$ cat src/rtl/alu_share_arbiter.sv
// Round-robin sharing of one external combinational ALU between two valid/ready requesters.
// Optional macro ALU_OP_CHECK_EN adds rsp*_err and answers illegal op codes without driving the ALU.
module alu_share_arbiter #(
    parameter int WORD_LEN = 32
) (
    input  logic                clk,
    input  logic                rst,
    input  logic                req0_valid,
    output logic                req0_ready,
    input  logic [WORD_LEN-1:0] req0_a,
    input  logic [WORD_LEN-1:0] req0_b,
    input  logic [3:0]          req0_op,
    input  logic                req1_valid,
    output logic                req1_ready,
    input  logic [WORD_LEN-1:0] req1_a,
    input  logic [WORD_LEN-1:0] req1_b,
    input  logic [3:0]          req1_op,
    output logic                rsp0_valid,
    input  logic                rsp0_ready,
    output logic [WORD_LEN-1:0] rsp0_res,
    output logic                rsp0_zero,
    output logic                rsp0_ovf,
    output logic                rsp1_valid,
    input  logic                rsp1_ready,
    output logic [WORD_LEN-1:0] rsp1_res,
    output logic                rsp1_zero,
    output logic                rsp1_ovf,
    output logic [WORD_LEN-1:0] alu_a,
    output logic [WORD_LEN-1:0] alu_b,
    output logic [3:0]          alu_op,
    input  logic [WORD_LEN-1:0] alu_res,
    input  logic                alu_zero,
    input  logic                alu_overflow,
`ifdef ALU_OP_CHECK_EN
    output logic                rsp0_err,
    output logic                rsp1_err,
`endif
    output logic                busy
);

    typedef enum logic [1:0] {IDLE, EXEC, HOLD} state_t;

    // Op code the ALU treats as "no operation" (res = 0); parked there outside EXEC.
    localparam logic [3:0] OP_NONE = 4'b1111;

    state_t              state;
    logic                prio;
    logic                grant;
    logic                sel;
    logic                accept;
    logic                rsp_take;
    logic [WORD_LEN-1:0] a_q, b_q, sel_a, sel_b;
    logic [3:0]          op_q, sel_op;
    logic [1:0]          rsp_valid_q, rsp_zero_q, rsp_ovf_q;
    logic [WORD_LEN-1:0] rsp_res_q [2];

    // With prio=1, req1 wins if valid; with prio=0, req1 wins only when req0 is idle.
    assign sel      = prio ? req1_valid : ~req0_valid;
    assign accept   = (state == IDLE) && (req0_valid || req1_valid);
    assign sel_a    = sel ? req1_a : req0_a;
    assign sel_b    = sel ? req1_b : req0_b;
    assign sel_op   = sel ? req1_op : req0_op;
    assign rsp_take = grant ? rsp1_ready : rsp0_ready;

    assign req0_ready = accept && !sel;
    assign req1_ready = accept && sel;
    assign busy       = (state != IDLE);

    assign alu_a  = a_q;
    assign alu_b  = b_q;
    assign alu_op = op_q;

    assign rsp0_valid = rsp_valid_q[0];
    assign rsp0_res   = rsp_res_q[0];
    assign rsp0_zero  = rsp_zero_q[0];
    assign rsp0_ovf   = rsp_ovf_q[0];
    assign rsp1_valid = rsp_valid_q[1];
    assign rsp1_res   = rsp_res_q[1];
    assign rsp1_zero  = rsp_zero_q[1];
    assign rsp1_ovf   = rsp_ovf_q[1];

`ifdef ALU_OP_CHECK_EN
    logic [1:0] rsp_err_q;
    assign rsp0_err = rsp_err_q[0];
    assign rsp1_err = rsp_err_q[1];

    function automatic logic op_legal(input logic [3:0] op);
        case (op)
            4'b0000, 4'b0001, 4'b0010, 4'b0110, 4'b0111, 4'b1100: op_legal = 1'b1;
            default:                                              op_legal = 1'b0;
        endcase
    endfunction
`endif

    // NOTE: non-blocking assignments only, so every register samples values from before the edge.
    always_ff @(posedge clk or posedge rst) begin
        if (rst) begin
            state       <= IDLE;
            prio        <= 1'b0;
            grant       <= 1'b0;
            a_q         <= '0;
            b_q         <= '0;
            op_q        <= OP_NONE;
            rsp_valid_q <= '0;
            rsp_zero_q  <= '0;
            rsp_ovf_q   <= '0;
            // NOTE: the result array holds visible output registers, so it is reset like any other flop.
            rsp_res_q   <= '{default: '0};
`ifdef ALU_OP_CHECK_EN
            rsp_err_q   <= '0;
`endif
        end else begin
            case (state)
                IDLE: begin
                    if (accept) begin
                        grant <= sel;
                        a_q   <= sel_a;
                        b_q   <= sel_b;
`ifdef ALU_OP_CHECK_EN
                        if (!op_legal(sel_op)) begin
                            rsp_valid_q[sel] <= 1'b1;
                            rsp_res_q[sel]   <= '0;
                            rsp_zero_q[sel]  <= 1'b1;
                            rsp_ovf_q[sel]   <= 1'b0;
                            rsp_err_q[sel]   <= 1'b1;
                            state            <= HOLD;
                        end else begin
                            op_q  <= sel_op;
                            state <= EXEC;
                        end
`else
                        op_q  <= sel_op;
                        state <= EXEC;
`endif
                    end
                end
                EXEC: begin
                    rsp_valid_q[grant] <= 1'b1;
                    rsp_res_q[grant]   <= alu_res;
                    rsp_zero_q[grant]  <= alu_zero;
                    rsp_ovf_q[grant]   <= alu_overflow;
`ifdef ALU_OP_CHECK_EN
                    rsp_err_q[grant]   <= 1'b0;
`endif
                    op_q               <= OP_NONE;
                    state              <= HOLD;
                end
                HOLD: begin
                    if (rsp_take) begin
                        rsp_valid_q[grant] <= 1'b0;
                        prio               <= ~grant;
                        state              <= IDLE;
                    end
                end
                default: state <= IDLE;
            endcase
        end
    end

endmodule

$ cat config.mk
export PLATFORM = asap7
export DESIGN_NAME = alu_share_arbiter
export DESIGN_NICKNAME = d
export VERILOG_FILES = /design/src/rtl/alu_share_arbiter.sv
export SDC_FILE = /design/constraint.sdc
export NUM_CORES = 1
export LEC_CHECK = 0
export ABC_AREA = 1
export BUFFER_PORTS_ARGS = -buffer_cell BUFx3_ASAP7_75t_R
export CAP_MARGIN = 20
export CORE_ASPECT_RATIO = 0.75
export CORE_MARGIN = 1
export CORE_UTILIZATION = 54
export CORNER = WC
export CTS_BUF_LIST = BUFx8_ASAP7_75t_R
export DETAILED_ROUTE_END_ITERATION = 6
export GPL_TIMING_DRIVEN = 1
export PLACE_DENSITY = 0.87
export SLEW_MARGIN = 10
export SYNTH_ARGS = -nofsm -noshare
export SYNTH_HDL_FRONTEND = slang
export SYNTH_SLANG_ARGS = --single-unit
$ cat constraint.sdc
# times in ps, capacitances in fF
create_clock -name clk -period 1330 [get_ports clk]
set_input_delay 199.5 -clock clk [delete_from_list [all_inputs] [get_ports clk]]
set_output_delay 199.5 -clock clk [all_outputs]
set_load 1 [all_outputs]
# Yosys cells after proc, flatten, opt, wreduce, memory -nomap -nowiden
# Index checks and enable logic that the tools add are counted.
# word_totals
ff_bits	142
out_inout_bits	141
word_cells	60
in_bits	176
# classes
reduce_logical	16
order_cmp	4
bitwise_logic	6
eq_ne	4
muxes	19
# ops
cell	n
two-way mux 32 bit	3
bitwise mux 64 bit	1
demux 32 bit (select 1 bit)	1
AND reduction 2 bit	5
two-way mux 4 bit	2
case mux 4 bit (2 select lines)	1
two-way mux 2 bit	3
case mux 2 bit (3 select lines)	1
nonzero test 2 bit	3
logical AND 1 bit	5
bitwise mux 2 bit	2
!= test 2 bit, second input constant	2
case mux 2 bit (2 select lines)	1
two-way mux 1 bit	3
bitwise AND 2 bit	1
equality test 2 x 1 -> 1 bit, second input constant	1
equality test 2 bit, second input constant	1
greater-or-equal comparator 2 bit, second input constant	1
logical NOT 2 bit	1
less-than comparator 1 x 2 -> 1 bit, second input constant	1
less-than comparator 2 x 1 -> 1 bit, second input constant	1
inverter 1 bit	2
inverter 1 -> 2 bit	1
inverter 2 bit	1
other kinds (5)	5

# Longest topological paths before layout
# Gate-level depths: netlist of the first run.
# logic_depth
ltp_word	8
mapped_depth	7
ltp_nobuf	5

# Least setup slack after synthesis of the first run
# OpenSTA, ideal clock, no wires.
# synth_timing
path_kind	input port to output port
startpoint	input req1_valid
endpoint	output req1_ready
slack_ps	759.4
arrival_time_ps	371.1
path_buffers	2
required_ps	1130.5
stages	6
cell_sequence	NOR2x1 > NOR2x2 > INVx3 > BUFx6f > BUFx6f > NOR2x1
# synth_between
elab_chain_len	3
elab_cells_between_ends	4
cone_classes	1 x mux; 3 x reduce/logical
# synth_lines
element	line	text
start: declaration	13	input logic req1_valid,
logical OR 1 bit	59	assign accept = (state == IDLE) && (req0_valid || req1_valid);
logical AND 1 bit	59	
logical AND 1 bit *	66	assign req1_ready = accept && sel;
end: declaration	14	output logic req1_ready,
# Every way passes the cells marked *; elsewhere a longest branch is shown, timed or not.

# Worst setup path after layout of the first run
# layout_timing
startpoint	input req1_valid
endpoint	register b_q[8], in the netlist alu_b[8]
# layout_between
elab_chain_len	3
elab_cells_between_ends	5
cone_classes	2 x mux; 3 x reduce/logical
# layout_lines
element	line	text
logical OR 1 bit	59	
logical AND 1 bit	59	
AND reduction 2 bit (no line)	n/a	
end signal: assignment	118	b_q <= sel_b;
end: declaration	52	logic [WORD_LEN-1:0] a_q, b_q, sel_a, sel_b;
# Parallel ways exist; a longest one is shown, timed or not.
# A chain may end at the register's enable or synchronous reset.

==> results of run 1 <==
## power by group
part	leakage [nW]	switching, mW	internal [mW]
logic	1180	0.199	0.168
registers	350	0.0202	0.171
clock network	81.5	0.0414	0.0407
## flip-flops by register name, indices dropped and copies added (netlist names)
signal       flops
rsp_ovf_q        2
rsp_valid_q      2
alu_op           4
rsp1_res        32
state            2
rsp_zero_q       2
prio             1
alu_a           32
grant            1
alu_b           32
rsp0_res        32
## layout by cell type (no fill, tap or decap), drive strengths merged
cell type  count
BUF          347
INV          294
DFFASRHQN    142
TIEHI        142
AOI21        141
NAND2        107
NOR2          78
OA21          69
OAI21         67
AO21          36
AND3           3
CKINVDC        3
## stage by stage
step	cells	instance area (µm²)	power [mW]	utilization [%]	hold WS [ps]
final	1525	163	0.642	71.7	84.1
after global routing	1525	163	0.668	71.7	86.8
after CTS	1525	163	0.645	71.7	84.6
after detailed placement	1493	158	0.563	69.4	84.8
after global placement	1493	158	0.557	69.4	83.1
after floorplan	1128	133	0.472	-	80.1
## worst reg2reg max path: stages, from the launching register on
cell	delay, ps
DFFASRHQNx1	122
NAND2x2	43
NOR2x2	44
INVx11	64
BUFx5	159
BUFx2	188
NAND2x1	54
OAI21x1	21
## metal layers
layer,global-route usage [%],vias up,part of all wire [%]
M4,5.36,204,15
M6,0,0,0
M5,4.72,0,7.4
M2,25.8,4935,32
M7,0,-,0
M3,21.8,741,45
M1,-,3660,-
## logic make-up (layout without fill, tap and decap cells)
| family | Yosys count | in the layout | share of synthesized area (%) |
|---|---|---|---|
| compound gates | 313 | 313 | 27.2 |
| buf+inv | 343 | 644 | 14.7 |
| flops | 142 | 142 | 42.6 |
| other cells | 1 | 142 | 0.0346 |
| simple gates | 188 | 188 | 15.5 |
## final timing paths
check / slack, ps / cells after the start / start / end
worst max register to register: 597 / 7 / state[1]$_DFFE_PP0P_ / alu_b[8]$_DFFE_PP0P_
worst min-delay path: 84 / 1 / rsp_valid_q[1]$_DFFE_PP0P_ / rsp_valid_q[1]$_DFFE_PP0P_
worst max-delay path: 590 / 8 / req1_valid / alu_b[8]$_DFFE_PP0P_
max in group asynchronous: 914 / 3 / rst / alu_op[3]$_DFFE_PP1P_
worst min register to register: 84 / 1 / rsp_valid_q[1]$_DFFE_PP0P_ / rsp_valid_q[1]$_DFFE_PP0P_
min in group asynchronous: 144 / 2 / rst / rsp1_res[24]$_DFFE_PP0P_
## final cells by class
cell class	instances	area, µm²
timing repair buffer	329	28.9
multi-input combinational	501	54.0
fill	1218	64.7
inverter	283	12.6
clock inverter	14	1.97
clock buffer	18	3.15
tie	142	6.21
tap	96	2.80
sequential	142	53.8
==> flow_metrics.tcl, run 1 <==
set metrics [dict create \
    clkSinkCount 142 \
    hold_class "reg -> reg" \
    diodes 0 \
    die_w_um 19.7 \
    cp_num_buf_inv 4 \
    io_pins 317 \
    ctsHoldBuffers 0 \
    cts_tree "done" \
    crit_family "buffers and inverters" \
    critical_path_class "in -> reg" \
    nNetsFinal 1592 \
    grt_pass1_wl_mm 4.49 \
    drc 0 \
    cp_data_required_time_ps 1377 \
    io_buffers 316 \
    die_h_um 15.3 \
    syn2layout_area_growth_pct 29.3 \
    cp_data_arrival_time_ps 787 \
    critPathSlowestCell "BUFx2" \
    cts_buffer_depth 2 \
    crit_chain "BUFx3 -> NOR2x1 -> NOR2x2 -> INVx11 -> BUFx5 -> BUFx2 -> NAND2x1 -> OAI21x1" \
    critPathMaxStageDelay_ps 168 \
    period_share_pct 55.6 \
    rsz0062_at_grt "false" \
    finalClockSkew_ps 5.32 \
    synth_area_um2 126 \
    coreArea_um2 228 \
    grt_start_max_net_pins 70 \
    worstMarginPinSlew_ps 283 \
    ant_nets 0 \
    postCtsSetupBuffers 0 \
    clk_latency_ps 89 \
    routed-via-count 9540 \
    max-cap-violations 0 \
    p_leak_nw 1610 \
    drt-vias-per-instance 6.26 \
    yosysMostFrequentCell "INVx1" \
    wl_per_cell_um 1.86 \
    wl_m4_um 426 \
    ys_warn_count 1 \
    drt_iter0_markers 248 \
    cts.repair.resized 0 \
    yosysTopAreaCell "DFFASRHQNx1" \
    fmax_mhz 1350 \
    clk_pin_slew_ps 24 \
    drtPass1Iterations 4 \
    slew_viol_final 0 \
    crit_fanout 61 \
    wl_m3_mm 1.28 \
    synth_top_area_share_pct 42.6 \
    yosys-top-cells-count "INVx1, DFFASRHQNx1, AOI21x1" \
    syn_avg_cell_area_um2 0.128 \
    cts_root_buffer "BUFx8" \
    ir_drop_mv 1.77 \
    cp-start-kind "input pin" \
    hold_viol 0 \
    setup_viol 0 \
    hpwl_mm 2.18 \
    numCtsBuffers 17 \
    p_per_area_nw_per_um2 3930 \
    setup_tns_ps 0 \
    die_area_um2 300 \
    maxSlewHeadroom_pct 11.5 \
    routed_wl_mm 2.83 \
    yosysUniqueCellTypes 19 \
    grt_remaining_overflow 0 \
    ys.flop_type "DFFASRHQNx1" \
    syn-instance-count 987 \
    gp_congestion 0.593 \
    num_rows 48 \
    async_reset_ff_share_pct 100 \
    start_util_pct 55.4 \
    wl_m2_um 914 \
    post-place-ws_ps 511 \
    ys_ff_latch 142 \
    synthTopCellsByArea "DFFASRHQNx1, AOI21x1, INVx1, OAI21x1, NAND2x2" \
    grt_pass1_vias 9082 \
    yosysSeqAreaShare_pct 42.6 \
    crit_path_end_kind "flop" \
    status "finished, final reports clean" \
    fin_crit_ps 740 \
    fin_ws_ps 590 \
    drive_above_1_share_pct 34.1 \
    grtUsageTotal_pct 11.7 \
    cts_htree_levels 4 \
]
Note: power is estimated with default switching activity, not from simulation.
==> run 2, diff against run 1 <==
Clock period 1330 ps to 733 ps, I/O delays scaled along.
==> run 2 against run 1 <==
Clock power is 90% higher; clock skew up 0.68 ps; non-clock buffer count fell by 1; global-route usage is 0.25 points higher; flip-flop and latch count unchanged; final cell count barely moved; worst hold slack worse by 36 ps; critical path type is now reg -> out; largest power group unchanged.
==> flow_metrics.tcl, run 2 (synthesized netlist as in run 1, its figures left out) <==
set metrics [dict create \
    critical_path_class "reg -> out" \
    ctsHoldBuffers 0 \
    numCtsBuffers 17 \
    hold_viol 0 \
    drt_iter0_markers 255 \
    postCtsSetupBuffers 0 \
    fin_crit_ps 561 \
    setup_tns_ps 0 \
    grt_remaining_overflow 0 \
    drive_above_1_share_pct 34.2 \
    clkSinkCount 142 \
    cts.repair.resized 0 \
    fmax_mhz 1780 \
    wl_per_cell_um 1.90 \
    p_total_mw 1.17 \
    cts_buffer_depth 2 \
    final_cell_mix "BUFx3, INVx1, DFFASRHQNx1, TIEHIx1, AOI21x1" \
    gp_congestion 0.602 \
    clk_latency_ps 90 \
    cts_root_buffer "BUFx8" \
    p_per_area_nw_per_um2 7130 \
    coreArea_um2 228 \
    io_buffers 316 \
    maxSlewHeadroom_pct 11.9 \
    max-cap-violations 0 \
    ir_drop_mv 3.00 \
    finalClockSkew_ps 5.99 \
    slew_viol_final 0 \
    die_w_um 19.7 \
    setup_viol 0 \
    die_area_um2 300 \
    ant_nets 0 \
    syn2layout_area_growth_pct 30.1 \
    diodes 0 \
    routed-via-count 9562 \
    rsz0062_at_grt "false" \
    cp_data_required_time_ps 623 \
    cts_tree "done" \
    drc 0 \
    worstMarginPinSlew_ps 282 \
    final_common_cell "BUFx3" \
    grtUsageTotal_pct 11.9 \
    hold_class "in -> reg" \
    status "finished, final reports clean" \
    cp-start-kind "flop" \
    drtPass1Iterations 4 \
    die_h_um 15.3 \
    crit_path_end_kind "output port" \
    crit_fanout 76 \
    cts_htree_levels 4 \
    routed_wl_mm 2.90 \
    num_rows 48 \
    io_pins 317 \
    start_util_pct 55.4 \
    grt_pass1_vias 9275 \
    drt-vias-per-instance 6.27 \
    hpwl_mm 2.19 \
    p_leak_nw 1620 \
    grt_start_max_net_pins 83 \
    nNetsFinal 1591 \
    clk_pin_slew_ps 30 \
    period_share_pct 76.5 \
    grt_pass1_wl_mm 4.55 \
    cp_data_arrival_time_ps 451 \
]
==> run 2: changes by cell type in the layout (fill, tap and decap cells not counted), moves of 2 or more <==
| cell | change |
|---|---|
| BUFx2 | -4 |
| BUFx3 | +3 |
| BUFx5 | -3 |
| BUFx6f | +3 |
| CKINVDCx6p67 | +2 |
| INVx5 | -2 |
| INVx6 | -2 |
| INVx8 | +3 |
==> run 2: cell type report <==
cell class	instances	area [µm²]
tap	96	2.80
multi-input combinational	501	54.0
clock buffer	17	2.97
sequential	142	53.8
clock inverter	15	3.16
inverter	283	12.6
timing repair buffer	328	28.9
fill	1200	63.6
tie	142	6.21
==> run 2: path summary, 6_finish.rpt <==
path / start / end / slack [ps] / depth (start not counted)
setup / recovery: state[1]$_DFFE_PP0P_ / req1_ready / 172 / 5
hold / removal: alu_res[6] / rsp1_res[6]$_DFFE_PP0P_ / 48 / 2
setup reg to reg: state[1]$_DFFE_PP0P_ / alu_b[7]$_DFFE_PP0P_ / 189 / 6
hold reg to reg: rsp_valid_q[1]$_DFFE_PP0P_ / rsp_valid_q[1]$_DFFE_PP0P_ / 84 / 1
max in group asynchronous: rst / rsp1_res[2]$_DFFE_PP0P_ / 510 / 3
min in group asynchronous: rst / alu_b[0]$_DFFE_PP0P_ / 49 / 2
==> run 2: routing by layer <==
layer	GRT usage [%]	vias up	wire [µm]
M1	-	3658	-
M2	25.9	5001	975
M3	22.7	691	1330
M4	5.24	212	388
M5	4.93	0	208
M6	0	0	0
M7	0	-	0
==> run 2: worst max-delay path: stages (launching register included) <==
cell	delay (ps)
DFFASRHQNx1	124
NAND2x2	43
NOR2x2	44
INVx11	65
NOR2x1	41
BUFx3	38
==> run 2: power by group <==
group	switching (mW)	internal, mW	total, mW
clock network	0.0829	0.0735	0.156
logic	0.362	0.306	0.669
registers	0.0376	0.311	0.349
==> run 2: stage by stage <==
stage	util [%]	std cells	hold WS, ps	setup slack [ps]	instance area, µm²
6_report	72.1	1524	47.8	172	165
5_1_grt	72.1	1524	42.2	152	165
4_1_cts	72.1	1524	45.5	151	165
3_5_place_dp	69.5	1492	83.4	206	158
3_3_place_gp	69.5	1492	83.8	213	158
2_1_floorplan	-	1128	80.1	186	133
==> run 3, diff against run 2 <==
Clock period 733 ps to 570 ps, I/O delays scaled along.
==> run 3 against run 2 <==
Cell area increased by 0.33%; clock skew is 0.16 ps higher; die area unchanged; clock-buffer cell count up 1; via count is 1.5% higher; first-iteration DRC count is 27% lower; sequential share of layout area is 0.11 points lower; power rose by 29%; global-route usage is essentially flat; critical endpoint is now req0_ready.
==> flow_metrics.tcl, run 3 (synthesized netlist as in run 1, its figures left out) <==
set metrics [dict create \
    status "finished, final reports clean" \
    wl_per_cell_um 1.90 \
    critPathSlowestCell "DFFASRHQNx1" \
    cts.repair.resized 0 \
    cp_data_required_time_ps 485 \
    final_cell_mix "BUFx3, INVx1, DFFASRHQNx1, TIEHIx1, AOI21x1" \
    cts_tree "done" \
    die_h_um 15.3 \
    coreArea_um2 228 \
    gp_congestion 0.586 \
    nNetsFinal 1600 \
    cts_buffer_depth 2 \
    fmax_mhz 1880 \
    postCtsSetupBuffers 0 \
    grtUsagem3_pct 23.3 \
    crit_chain "INVx2 -> NAND2x2 -> NAND2x1 -> NAND2x1 -> INVx1 -> BUFx3" \
    critPathMaxStageDelay_ps 117 \
    crit_fanout 18 \
    grt_remaining_overflow 0 \
    crit_path_end_kind "output port" \
    clk_latency_ps 89 \
    final_common_cell "BUFx3" \
    drt-vias-per-instance 6.33 \
    cts_htree_levels 4 \
    clkSinkCount 142 \
    fin_crit_ps 533 \
    grt_start_max_net_pins 87 \
    drive_above_1_share_pct 34.6 \
    setup_viol 0 \
    ant_nets 0 \
    syn2layout_area_growth_pct 30.6 \
    drtPass1Iterations 3 \
    crit_path_frequent_cell "NAND2x1" \
    grt_busiest_layer "M2" \
    stdcell_area_um2 165 \
    fin_util_pct 72.4 \
    start_util_pct 55.4 \
    finalClockSkew_ps 6.15 \
    routed-via-count 9703 \
    rsz0062_at_grt "false" \
    die_w_um 19.7 \
    worstMarginPinSlew_ps 306 \
    hpwl_mm 2.24 \
    io_pins 317 \
    io_buffers 316 \
    clk_pin_slew_ps 26 \
    p_leak_nw 1630 \
    multi_input_comb_area_um2 54.0 \
    grt_pass1_vias 9230 \
    numCtsBuffers 17 \
    cp-start-kind "flop" \
    num_rows 48 \
    fill_cells 1266 \
    m2_usage_pct 26.0 \
    cp_data_arrival_time_ps 447 \
    ir_drop_mv 3.33 \
    drt_iter0_markers 187 \
    routed_wl_mm 2.92 \
    max-cap-violations 0 \
    hold_class "in -> async" \
    maxSlewHeadroom_pct 4.49 \
    layout.area.seq_um2 53.8 \
    setup_tns_ps 0 \
    dpl_cell_area_um2 159 \
    grt_pass1_wl_mm 4.57 \
    drc 0 \
    grtUsageTotal_pct 11.9 \
    p_per_area_nw_per_um2 9150 \
    slew_viol_final 0 \
    diodes 0 \
    critical_path_class "reg -> out" \
    hold_viol 0 \
    ctsHoldBuffers 0 \
    period_share_pct 93.5 \
    cp_num_buf_inv 3 \
    die_area_um2 300 \
    grt_use_m4_pct 4.84 \
    cts_root_buffer "BUFx8" \
    crit_family "simple AND/OR/NAND/NOR gates" \
]
==> run 3: final timing paths <==
kind,startpoint,endpoint,slack [ps],cells after the start
worst min-delay path,rst,alu_b[2]$_DFFE_PP0P_,21,2
max in group asynchronous,rst,alu_b[10]$_DFFE_PP0P_,339,3
worst max-delay path,prio$_DFFE_PP0P_,req0_ready,37,6
worst max register to register,state[1]$_DFFE_PP0P_,alu_b[9]$_DFFE_PP0P_,101,6
worst min register to register,rsp_valid_q[1]$_DFFE_PP0P_,rsp_valid_q[1]$_DFFE_PP0P_,84,1
min in group clk,req1_op[3],alu_op[3]$_DFFE_PP1P_,24,3
==> run 3: routing by layer <==
| layer | wire, µm | up-vias |
|---|---|---|
| M5 | 202 | 0 |
| M3 | 1370 | 735 |
| M1 | - | 3676 |
| M7 | 0 | - |
| M2 | 955 | 5087 |
| M4 | 394 | 205 |
| M6 | 0 | 0 |
==> run 3: through the flow <==
stage	power, mW	hold WS [ps]	setup slack [ps]	std cells
after floorplan	1.10	80.1	47.5	1128
after global placement	1.30	83.8	131	1501
after detailed placement	1.32	85.3	122	1501
after CTS	1.52	22.7	33.9	1533
after global routing	1.57	19.6	17.9	1533
final	1.51	21.0	37.1	1533
==> run 3: cell type report <==
type,count,area share [%]
clock inverter,14,1.56
inverter,283,7.65
timing repair buffer,337,18.1
tap,96,1.70
tie,142,3.76
clock buffer,18,1.91
sequential,142,32.6
multi-input combinational,501,32.7
==> run 3: power by group <==
group / internal, mW / total (mW) / leakage [nW] / switching [mW]
Sequential: 0.400 / 0.449 / 350 / 0.0486
Combinational: 0.394 / 0.861 / 1200 / 0.466
Clock: 0.0972 / 0.201 / 85.5 / 0.104
Total: 0.891 / 1.51 / 1630 / 0.618
